File: src/rtl/bin_to_bcd_seq.sv
// Sequential binary-to-BCD converter: shift-and-add-3, one operand bit per clock,
// with optional two's-complement input and a start/busy/done handshake.
`timescale 1ns/1ps
module bin_to_bcd_seq #(
   parameter int WIDTH  = 8,
   parameter int DIGITS = 3,
   parameter bit SIGNED = 1'b0
) (
   input  logic                  clk,
   input  logic                  rst_n,
   input  logic                  start,
   input  logic [WIDTH-1:0]      bin,
   output logic                  busy,
   output logic                  done,
   output logic [4*DIGITS-1:0]   bcd,
   output logic                  neg
);

   localparam int BW = 4 * DIGITS;
   localparam int CW = (WIDTH > 1) ? $clog2(WIDTH) : 1;

   typedef enum logic {IDLE, SHIFT} state_t;

   // True when DIGITS decimal digits can hold the largest WIDTH-bit value.
   function automatic bit digits_fit();
      logic [WIDTH-1:0] v;
      v = '1;
      for (int i = 0; i < DIGITS; i++) v = v / WIDTH'(10);
      return (v == '0);
   endfunction

   if (!digits_fit()) begin : g_digits_too_few
      $error("bin_to_bcd_seq: DIGITS too small for WIDTH");
   end

   function automatic logic [BW-1:0] add3_digits(input logic [BW-1:0] s);
      logic [BW-1:0] r;
      r = s;
      for (int i = 0; i < DIGITS; i++) begin
         if (s[4*i +: 4] > 4'd4) r[4*i +: 4] = s[4*i +: 4] + 4'd3;
      end
      return r;
   endfunction

   state_t              state_q, state_d;
   logic [WIDTH-1:0]    sh_q, sh_d;
   logic [BW-1:0]       scr_q, scr_d;
   logic [CW-1:0]       cnt_q, cnt_d;
   logic                sign_q, sign_d;
   logic [BW-1:0]       bcd_q, bcd_d;
   logic                neg_q, neg_d;
   logic                done_q, done_d;

   logic signed [WIDTH-1:0] bin_s;
   logic signed [WIDTH-1:0] bin_neg;
   logic                    is_neg;
   logic [WIDTH-1:0]        mag;

   // Negating the most-negative value wraps back to 2^(WIDTH-1), which is the
   // correct magnitude when read as unsigned.
   assign bin_s   = bin;
   assign bin_neg = -bin_s;
   assign is_neg  = SIGNED && bin[WIDTH-1];
   assign mag     = is_neg ? bin_neg : bin;

   always_comb begin
      logic [BW-1:0]       adj;
      logic [BW+WIDTH-1:0] cat;
      state_d = state_q;
      sh_d    = sh_q;
      scr_d   = scr_q;
      cnt_d   = cnt_q;
      sign_d  = sign_q;
      bcd_d   = bcd_q;
      neg_d   = neg_q;
      done_d  = 1'b0;
      adj     = add3_digits(scr_q);
      cat     = {adj[BW-2:0], sh_q, 1'b0};
      case (state_q)
         IDLE: begin
            if (start) begin
               sh_d    = mag;
               sign_d  = is_neg;
               scr_d   = '0;
               cnt_d   = CW'(WIDTH - 1);
               state_d = SHIFT;
            end
         end
         SHIFT: begin
            scr_d = cat[BW+WIDTH-1:WIDTH];
            sh_d  = cat[WIDTH-1:0];
            if (cnt_q == '0) begin
               bcd_d   = cat[BW+WIDTH-1:WIDTH];
               neg_d   = sign_q;
               done_d  = 1'b1;
               state_d = IDLE;
            end else begin
               cnt_d = cnt_q - 1'b1;
            end
         end
         default: state_d = IDLE;
      endcase
   end

   always_ff @(posedge clk or negedge rst_n) begin
      if (!rst_n) begin
         state_q <= IDLE;
         sh_q    <= '0;
         scr_q   <= '0;
         cnt_q   <= '0;
         sign_q  <= 1'b0;
         bcd_q   <= '0;
         neg_q   <= 1'b0;
         done_q  <= 1'b0;
      end else begin
         state_q <= state_d;
         sh_q    <= sh_d;
         scr_q   <= scr_d;
         cnt_q   <= cnt_d;
         sign_q  <= sign_d;
         bcd_q   <= bcd_d;
         neg_q   <= neg_d;
         done_q  <= done_d;
      end
   end

   assign busy = (state_q == SHIFT);
   assign done = done_q;
   assign bcd  = bcd_q;
   assign neg  = neg_q;

endmodule

File: config.mk
export PLATFORM = asap7
export DESIGN_NAME = bin_to_bcd_seq
export DESIGN_NICKNAME = d
export VERILOG_FILES = /design/src/rtl/bin_to_bcd_seq.sv
export SDC_FILE = /design/constraint.sdc
export NUM_CORES = 1
export LEC_CHECK = 0
export ABC_AREA = 1
export BUFFER_PORTS_ARGS = -buffer_cell BUFx4_ASAP7_75t_R
export CORE_ASPECT_RATIO = 0.5
export CORE_MARGIN = 1.5
export CORE_UTILIZATION = 50
export CORNER = WC
export CTS_CLUSTER_DIAMETER = 10
export DETAILED_ROUTE_END_ITERATION = 6
export MAX_ROUTING_LAYER = M5
export PLACE_DENSITY = 0.72
export SLEW_MARGIN = 25
export SYNTH_ARGS = -nofsm -noshare
export SYNTH_HDL_FRONTEND = slang
export SYNTH_SLANG_ARGS = --single-unit
File: constraint.sdc
# times in ps, capacitances in fF
create_clock -name clk -period 600 [get_ports clk]
set_input_delay 0 -clock clk [delete_from_list [all_inputs] [get_ports clk]]
set_output_delay 0 -clock clk [all_outputs]
set_load 0.5 [all_outputs]
==> results of run 1 <==
power by group through the flow:
stage	Clock [mW]	Combinational [mW]	Sequential, mW
floorplan	0	0.146	0.110
global placement	0	0.160	0.118
detailed placement	0	0.161	0.118
CTS	0.0355	0.164	0.117
global route	0.0368	0.173	0.118
finish	0.0347	0.163	0.117
cell type report:
type	instances	share of cell area
repair buffers	46	0.116
tie cells	38	0.0472
multi-input cells	105	0.335
inverters	36	0.0506
well taps	38	0.0315
flip-flops and latches	37	0.399
clock buffers	7	0.0215
cells in the mapped netlist, drive strengths merged (2+ instances only):
cell type / instances
AND2: 5
AO21: 3
AO22: 2
AO221: 7
AOI21: 12
BUF: 9
DFFASRHQN: 37
INV: 36
NAND2: 31
NOR2: 9
OAI21: 21
OAI22: 3
OR3: 2
XNOR2: 2
XOR2: 4
cell families after synthesis:
group	share of synthesized area
xor+xnor	0.0333
compound gates	0.205
other cells	0.00303
flops	0.486
buf+inv	0.103
simple gates	0.169
state kept, by name (all words and copies together), names as in the netlist:
signal / count
bcd: 12
cnt_q: 3
busy: 1
sh_q: 8
done: 1
scr_q: 12
metrics by stage:
| stage | utilization | area [um2] | std cells | total power, mW | setup slack, ps |
|---|---|---|---|---|---|
| detailed placement | 0.599 | 32.9 | 279 | 0.279 | 161 |
| CTS | 0.640 | 35.1 | 306 | 0.316 | 159 |
| global placement | 0.599 | 32.9 | 279 | 0.277 | 168 |
| global route | 0.641 | 35.2 | 307 | 0.328 | 147 |
| finish | 0.641 | 35.2 | 307 | 0.314 | 162 |
| floorplan | - | 30.5 | 225 | 0.256 | 297 |
per-layer routing:
metal  vias to the layer above  part of all wire  track usage
M4                          17             0.060       0.0209
M7                           -                 0            -
M3                          75              0.48        0.105
M1                         711                 -            -
M5                           0             0.034       0.0145
M2                        1022              0.42        0.116
M6                           0                 0            -
tightest hold or removal path: cells and delay by family:
kind	cells	cell delay (ps)
compound gates	1	12
simple gates	1	25
buf+inv	3	82
layout by cell type, fill, tap and decap left out, types with 3 or more instances in the layout:
cell         netlist  final
DFFASRHQNx1       37     37
AOI21x1           12     12
XOR2x2             4      4
NAND2x1           29     29
TIEHIx1            1     37
BUFx4              0     29
OAI22x1            3      3
AND2x2             4      4
NOR2x1             8      8
OAI21x1           21     21
BUFx2              3     22
AO221x1            7      7
INVx1             32     32
AO21x1             3      3
worst max-delay path by stage:
stage	startpoint	to	slack, ps	cells after the start
global route	busy	cnt_q[1]	147	6
floorplan	cnt_q[0]	bcd[4]	297	5
detailed placement	busy	cnt_q[1]	161	6
global placement	busy	cnt_q[1]	168	6
CTS	busy	cnt_q[1]	159	6
finish	busy	cnt_q[1]	162	6
==> metrics.yaml, run 1 <==
status: "complete, no violations"
cp-start-kind: "register"
skew_ps: 4.49
viasPerCell: 5.94
drive_above_1_share: 0.275
cp_num_buf_inv: 2
initial_core_util: 0.527
routed_wirelength_um: 464
slew_headroom: 0.311
post-cts-setup-buffers: 0
period_minus_slack_ps: 438
clkPwrFrac: 0.111
drv_slew: 0
portBuffers: 24
fp.dieW_um: 13.7
rsz0062_at_grt: "false"
cts_sinks: 37
synthesis.area_um2: 28.9
rows: 19
internal_power_uw: 187
nets: 280
detail_route.iter0.violations: 30
critical-path-slowest-cell: "DFFASRHQNx1"
setup_tns_ps: 0
worstPathRequired_ps: 649
r2r-end: "cnt_q[1]"
yosysSeqAreaShare: 0.486
fillCellCount: 291
hpwl_um: 331
maxCapViolations: 0
hold_slack_ps: 14.6
synth.distinct_cells: 30
synth_top_cell_by_area: "DFFASRHQNx1"
synth_flop_cell: "DFFASRHQNx1"
critPathMaxStageDelay_ps: 133
crit_chain: "BUFx2 > AND2x2 > INVx2 > NAND2x1 > NAND2x2 > AOI21x1"
core_area_um2: 54.9
cts-root-buf: "BUFx4"
crit_arrival_ps: 488
post-route-drc-count: 0
p_switching_uw: 126
p_leak_nw: 309
setup_violations: 0
worstSetupEndpointType: "register"
synth_warnings: 1
r2r_slack_ps: 162
clkTransAtPathRegs_ps: 32
cpLargestDelayFamily: "flip-flops"
post_cts_resize_count: 0
synth_top_area_frac: 0.486
overflow: 0
synth-async-reset-ratio: 1.00
ys_top_cells_by_area: "DFFASRHQNx1, NAND2x1, OAI21x1"
ant_nets: 0
insertion_delay_ps: 78
r2r_cells: 6
tightest_slew_ps: 221
wl_m2_um: 193
whs_endpoint: "scr_q[9]"
wl_per_cell_um: 1.51
cts.path.max_buffers: 2
grt_usage: 0.0684
die_h_um: 8.37
fin_crit_sh: 0.731
synth_area_per_cell_um2: 0.153
num_vias: 1825
antenna_cells: 0
hold_class: "in2reg"
ys_seq_elements: 37
path_class: "reg2reg"
hold_path.startpoint: "start"
vdd_drop_max_mv: 4.05
synth_cells: 189
die_area_um2: 115
gp_congestion: 0.517
num_io_pins: 26
htree_levels: 2
final_hold_viol_count: 0
drt_pre_antenna_iters: 3
reg2reg_from: "busy"
multi_input_area_um2: 11.8
cts_tree: "built"
seq_area_um2: 14.0
grt_pass1_vias: 1750
fmax_mhz: 2280
power_frac_comb: 0.518
powerDensity_nw_per_um2: 8930
crit_fanout: 18
seqPwrFrac: 0.371
wl_m4_um: 28
worstHoldPathCells: 5
syn2layout_area_growth_pct: 21.8
netSwitchingFraction: 0.403
numCtsBuffers: 5
grt_max_degree: 38
grt_first_pass_wirelength_um: 787
wl_m3_um: 225
cts-hold-fix-buffers: 20
Note: power is estimated with default switching activity, not from simulation.
==> run 2, diff against run 1 <==
--- a/config.mk
+++ b/config.mk
@@ -5,7 +5,7 @@
 export SDC_FILE = /design/constraint.sdc
 export NUM_CORES = 1
 export LEC_CHECK = 0
-export ABC_AREA = 1
+export ABC_AREA = 0
 export BUFFER_PORTS_ARGS = -buffer_cell BUFx4_ASAP7_75t_R
 export CORE_ASPECT_RATIO = 0.5
 export CORE_MARGIN = 1.5
@@ -14,7 +14,7 @@
 export CTS_CLUSTER_DIAMETER = 10
 export DETAILED_ROUTE_END_ITERATION = 6
 export MAX_ROUTING_LAYER = M5
-export PLACE_DENSITY = 0.72
+export PLACE_DENSITY = 0.74
 export SLEW_MARGIN = 25
 export SYNTH_ARGS = -nofsm -noshare
 export SYNTH_HDL_FRONTEND = slang
==> constraint.sdc (replaced) <==
# times in ps, capacitances in fF
create_clock -name clk -period 375 [get_ports clk]
set_input_delay 0 -clock clk [delete_from_list [all_inputs] [get_ports clk]]
set_output_delay 0 -clock clk [all_outputs]
set_load 0.5 [all_outputs]
==> run 2 against run 1 <==
Net effect: first-iteration DRC count rose by 130%; critical path depth down 1; utilization down 1.2 points; via count grew 1.2%; die area decreased by 3.2%; sequential share of layout area increased by 1.6 points; sequential power rose by 70%; power rose by 57%; largest power group unchanged; highest routed layer unchanged.
==> metrics.yaml, run 2 <==
wl_m3_um: 209
critPathMaxStageDelay_ps: 128
r2r_cells: 5
clkTransAtPathRegs_ps: 50
ys_seq_elements: 37
crit_arrival_ps: 408
cts.path.max_buffers: 2
crit_fanout: 9
num_vias: 1847
setup_tns_ps: 0
cts_sinks: 37
synthMostInstantiatedCell: "DFFASRHQNx1"
period_minus_slack_ps: 357
powerDensity_nw_per_um2: 14600
setup_violations: 0
nets: 272
post-cts-setup-buffers: 0
rows: 19
core_area_um2: 53.7
wl_m2_um: 200
maxCapViolations: 0
r2r_slack_ps: 18
gp_congestion: 0.512
hpwl_um: 330
path_class: "reg2reg"
layout_common_cells: "DFFASRHQNx1, TIEHIx1, BUFx2"
drt_pre_antenna_iters: 3
r2r-end: "bcd[9]"
post-route-drc-count: 0
worstHoldPathCells: 4
synth_cells: 184
portBuffers: 24
cp-start-kind: "register"
grt_max_degree: 38
cts_tree: "built"
insertion_delay_ps: 76
yosysSeqAreaShare: 0.509
synth.distinct_cells: 26
die_area_um2: 111
routed_wirelength_um: 457
final_util: 0.630
initial_core_util: 0.513
slew_headroom: 0.472
grt_usage: 0.0694
detail_route.iter0.violations: 69
grt_pass1_vias: 1701
rsz0062_at_grt: "false"
die_h_um: 8.25
netlist_top_cells_count: "DFFASRHQNx1, INVx1, NAND2x1"
htree_levels: 2
syn2layout_area_growth_pct: 22.7
drive_above_1_share: 0.344
num_io_pins: 26
synth_top_cell_by_area: "DFFASRHQNx1"
synth_area_per_cell_um2: 0.150
fp.dieW_um: 13.5
cts-root-buf: "BUFx2"
drv_slew: 0
vdd_drop_max_mv: 6.97
status: "complete, no violations"
ys_top_cells_by_area: "DFFASRHQNx1, NAND2x1, AOI21x1"
skew_ps: 6.95
synth-async-reset-ratio: 1.00
grt_first_pass_wirelength_um: 779
synth_flop_cell: "DFFASRHQNx1"
overflow: 0
worstPathRequired_ps: 426
place_ws_ps: 25.5
hold_path.startpoint: "start"
critical-path-slowest-cell: "DFFASRHQNx1"
fin_crit_sh: 0.951
crit_chain: "NAND2x2 > OR3x2 > BUFx2 > OR2x2 > OA21x2"
antenna_cells: 0
p_leak_nw: 300
hold_slack_ps: 7.51
viasPerCell: 6.16
wl_per_cell_um: 1.52
ant_nets: 0
wl_m4_um: 31
hold_class: "in2reg"
final_hold_viol_count: 0
numCtsBuffers: 5
whs_endpoint: "scr_q[11]"
finalWorstSetupSlack_ps: 18.3
worstSetupEndpointType: "register"
reg2reg_from: "cnt_q[0]"
synth_top_area_frac: 0.509
synth_warnings: 1
synthesis.area_um2: 27.6
fmax_mhz: 2800
tightest_slew_ps: 169
run 2: cell count changes after synthesis, sizes merged, moves of 6 or more:
| cell | before | now |
|---|---|---|
| OA21 | 1 | 11 |
| NAND2 | 31 | 21 |
| OA211 | 0 | 12 |
| INV | 36 | 24 |
| OAI21 | 21 | 7 |
| AO221 | 7 | 1 |
| AO21 | 3 | 16 |
run 2: metrics by stage:
step / power, mW / instance area [um2] / cells
5_1_grt: 0.514 / 33.8 / 300
2_1_floorplan: 0.400 / 29.1 / 220
3_5_place_dp: 0.449 / 32.3 / 279
4_1_cts: 0.494 / 33.8 / 299
3_3_place_gp: 0.445 / 32.3 / 279
6_report: 0.493 / 33.8 / 300
run 2: cells by family (layout without fill, tap and decap cells):
kind of cell,count (synthesis),in the layout,synth area share
buffers and inverters,36,78,0.0809
AND/OR/NAND/NOR,42,42,0.138
AO/OA/AOI/OAI,65,65,0.258
flip-flops,37,37,0.509
other,2,38,0.00317
XOR/XNOR,2,2,0.0116
run 2: worst max path at each step:
stage | from | endpoint | cells past startpoint
2_1_floorplan | cnt_q[0] | bcd[7] | 6
3_3_place_gp | cnt_q[0] | bcd[9] | 5
3_5_place_dp | cnt_q[0] | bcd[9] | 5
4_1_cts | cnt_q[0] | bcd[9] | 5
5_1_grt | cnt_q[0] | bcd[9] | 5
6_report | cnt_q[0] | bcd[9] | 5
run 2: timing repair:
action / in CTS / in global routing
gates resized for setup: 0 / 0
hold buffers: 12 / 1
setup endpoints to repair: 0 / 0
endpoints found under the hold margin: 51 / 37
run 2: critical path: cells and delay by family (launching register included):
family / cells / cell delay (ps)
compound gates: 1 / 31
simple gates: 3 / 122
buf+inv: 1 / 50
flops: 1 / 128
run 2: metal layers:
layer,global-route usage,vias up,share of wire
M7,-,-,0
M6,-,0,0
M5,0.0193,0,0.035
M4,0.0176,17,0.068
M3,0.0994,78,0.46
M2,0.125,1029,0.44
M1,-,723,-
run 2: layout make-up:
type / count / area [um2]
fill: 274 / 19.9
inverter: 24 / 1.08
timing repair buffer: 46 / 4.16
clock buffer: 8 / 0.583
tie: 38 / 1.66
sequential: 37 / 14.0
multi-input combinational: 109 / 11.2
tap: 38 / 1.11
run 2: power breakdown:
part	switching [mW]	internal [mW]
logic	0.112	0.137
clock network	0.0281	0.0167
registers	0.0414	0.157
==> run 3, diff against run 2 <==
--- a/config.mk
+++ b/config.mk
@@ -15,6 +15,7 @@
 export DETAILED_ROUTE_END_ITERATION = 6
 export MAX_ROUTING_LAYER = M5
 export PLACE_DENSITY = 0.74
+export SETUP_SLACK_MARGIN = 40.0
 export SLEW_MARGIN = 25
 export SYNTH_ARGS = -nofsm -noshare
 export SYNTH_HDL_FRONTEND = slang
==> run 3 against run 2 <==
Net effect: sequential share of layout area decreased by 0.48 points; combinational power increased by 3%; via count increased by 1.8%; register-to-register slack improved by 30 ps; power increased by 2.1%; clock-buffer cell count decreased by 1; die area unchanged; worst hold slack improved by 2.3 ps; maximum frequency increased by 9.1%; largest cell class unchanged.
==> metrics.yaml, run 3 (synthesis gave the netlist of run 2 again) <==
die_area_um2: 111
grt_first_pass_wirelength_um: 796
cp-start-kind: "register"
setup_violations: 0
overflow: 0
cts_sinks: 37
vdd_drop_max_mv: 7.04
status: "complete, no violations"
num_vias: 1881
hpwl_um: 336
insertion_delay_ps: 77
skew_ps: 7.28
routed_wirelength_um: 464
maxCapViolations: 0
p_leak_nw: 308
place_inst: 279
setup_tns_ps: 0
cts-root-buf: "BUFx2"
crit_chain: "AND2x2 > OR3x1 > OA211x2 > AOI21x1"
slew_headroom: 0.447
fillCellCount: 275
core_area_um2: 53.7
worstPathRequired_ps: 431
final_hold_viol_count: 0
final_cells: 302
path_class: "reg2reg"
worstSetupEndpointType: "register"
clkTransAtPathRegs_ps: 53
antenna_cells: 0
htree_levels: 2
portBuffers: 24
syn2layout_area_growth_pct: 24.2
numCtsBuffers: 5
gp_congestion: 0.511
fin_crit_sh: 0.872
grt_usage: 0.0713
cp_num_buf_inv: 0
drive_above_1_share: 0.356
post-route-drc-count: 0
period_minus_slack_ps: 327
wl_per_cell_um: 1.54
layout_common_cells: "DFFASRHQNx1, TIEHIx1, BUFx2"
num_io_pins: 26
crit_fanout: 7
initial_core_util: 0.513
cpLargestDelayFamily: "flip-flops"
fmax_mhz: 3060
crit_arrival_ps: 383
hold_class: "in2reg"
critical-path-slowest-cell: "DFFASRHQNx1"
die_h_um: 8.25
rows: 19
ant_nets: 0
detail_route.iter0.violations: 58
drv_slew: 0
drt_pre_antenna_iters: 3
tightest_slew_ps: 177
cts_tree: "built"
powerDensity_nw_per_um2: 14700
grt_max_degree: 38
rsz0062_at_grt: "true"
viasPerCell: 6.23
grt_pass1_vias: 1777
fp.dieW_um: 13.5
nets: 274
critPathMaxStageDelay_ps: 131
cts.path.max_buffers: 2
run 3: through the flow:
stage	setup WS (ps)	hold slack (ps)	power [mW]	util	area [um2]
floorplan	33.8	-28.2	0.400	-	29.1
global placement	32.8	34.6	0.445	0.601	32.3
detailed placement	27.5	35.5	0.450	0.601	32.3
CTS	39.7	6.73	0.504	0.634	34.1
global route	39.4	5.08	0.524	0.637	34.2
finish	48.0	9.83	0.503	0.637	34.2
run 3: repair_timing:
action | 4_1_cts | 5_1_grt
gates resized for setup | 2 | 3
hold endpoints to repair | 51 | 34
setup buffers | 2 | 0
pin swaps | 0 | 1
setup endpoints to repair | 12 | 8
hold buffers | 12 | 1
run 3: final cells by class:
type	instances	area [um2]	share of cell area
clock buffers	7	0.612	0.0179
clock inverters	1	0.0729	0.00213
inverters	24	1.09	0.0319
multi-input cells	109	11.3	0.330
flip-flops and latches	37	14.0	0.410
well taps	38	1.11	0.0324
tie cells	38	1.66	0.0486
repair buffers	48	4.37	0.128
run 3: report_power, final:
| group | leakage [nW] | internal (mW) | switching [mW] | total, mW |
|---|---|---|---|---|
| logic | 210 | 0.141 | 0.115 | 0.256 |
| registers | 88.1 | 0.157 | 0.0401 | 0.197 |
| clock network | 10.0 | 0.0206 | 0.0293 | 0.0499 |
run 3: worst paths after layout:
kind	start	endpoint	slack, ps	cells past startpoint
max	scr_q[0]	bcd[3]	48	4
min	bin[6]	sh_q[6]	10	5
max reg2reg	scr_q[0]	bcd[3]	48	4
min reg2reg	sh_q[0]	sh_q[1]	81	1
max in group asynchronous	rst_n	sh_q[1]	306	4
min in group asynchronous	rst_n	scr_q[2]	11	4
run 3: routing by layer:
metal	share of wire	global-route usage	wire length, um	vias up
M1	-	-	-	727
M2	0.41	0.127	191	1054
M3	0.48	0.105	221	87
M4	0.073	0.0165	34	13
M5	0.037	0.0197	17	0
M6	0	-	0	0
M7	0	-	0	-
run 3: worst register-to-register path, delay by kind of cell (launching register included):
| family | cells | stage delay (ps) |
|---|---|---|
| DFF | 1 | 131 |
| and+or+nand+nor | 2 | 100 |
| AOI/OAI and AO/OA | 2 | 75 |
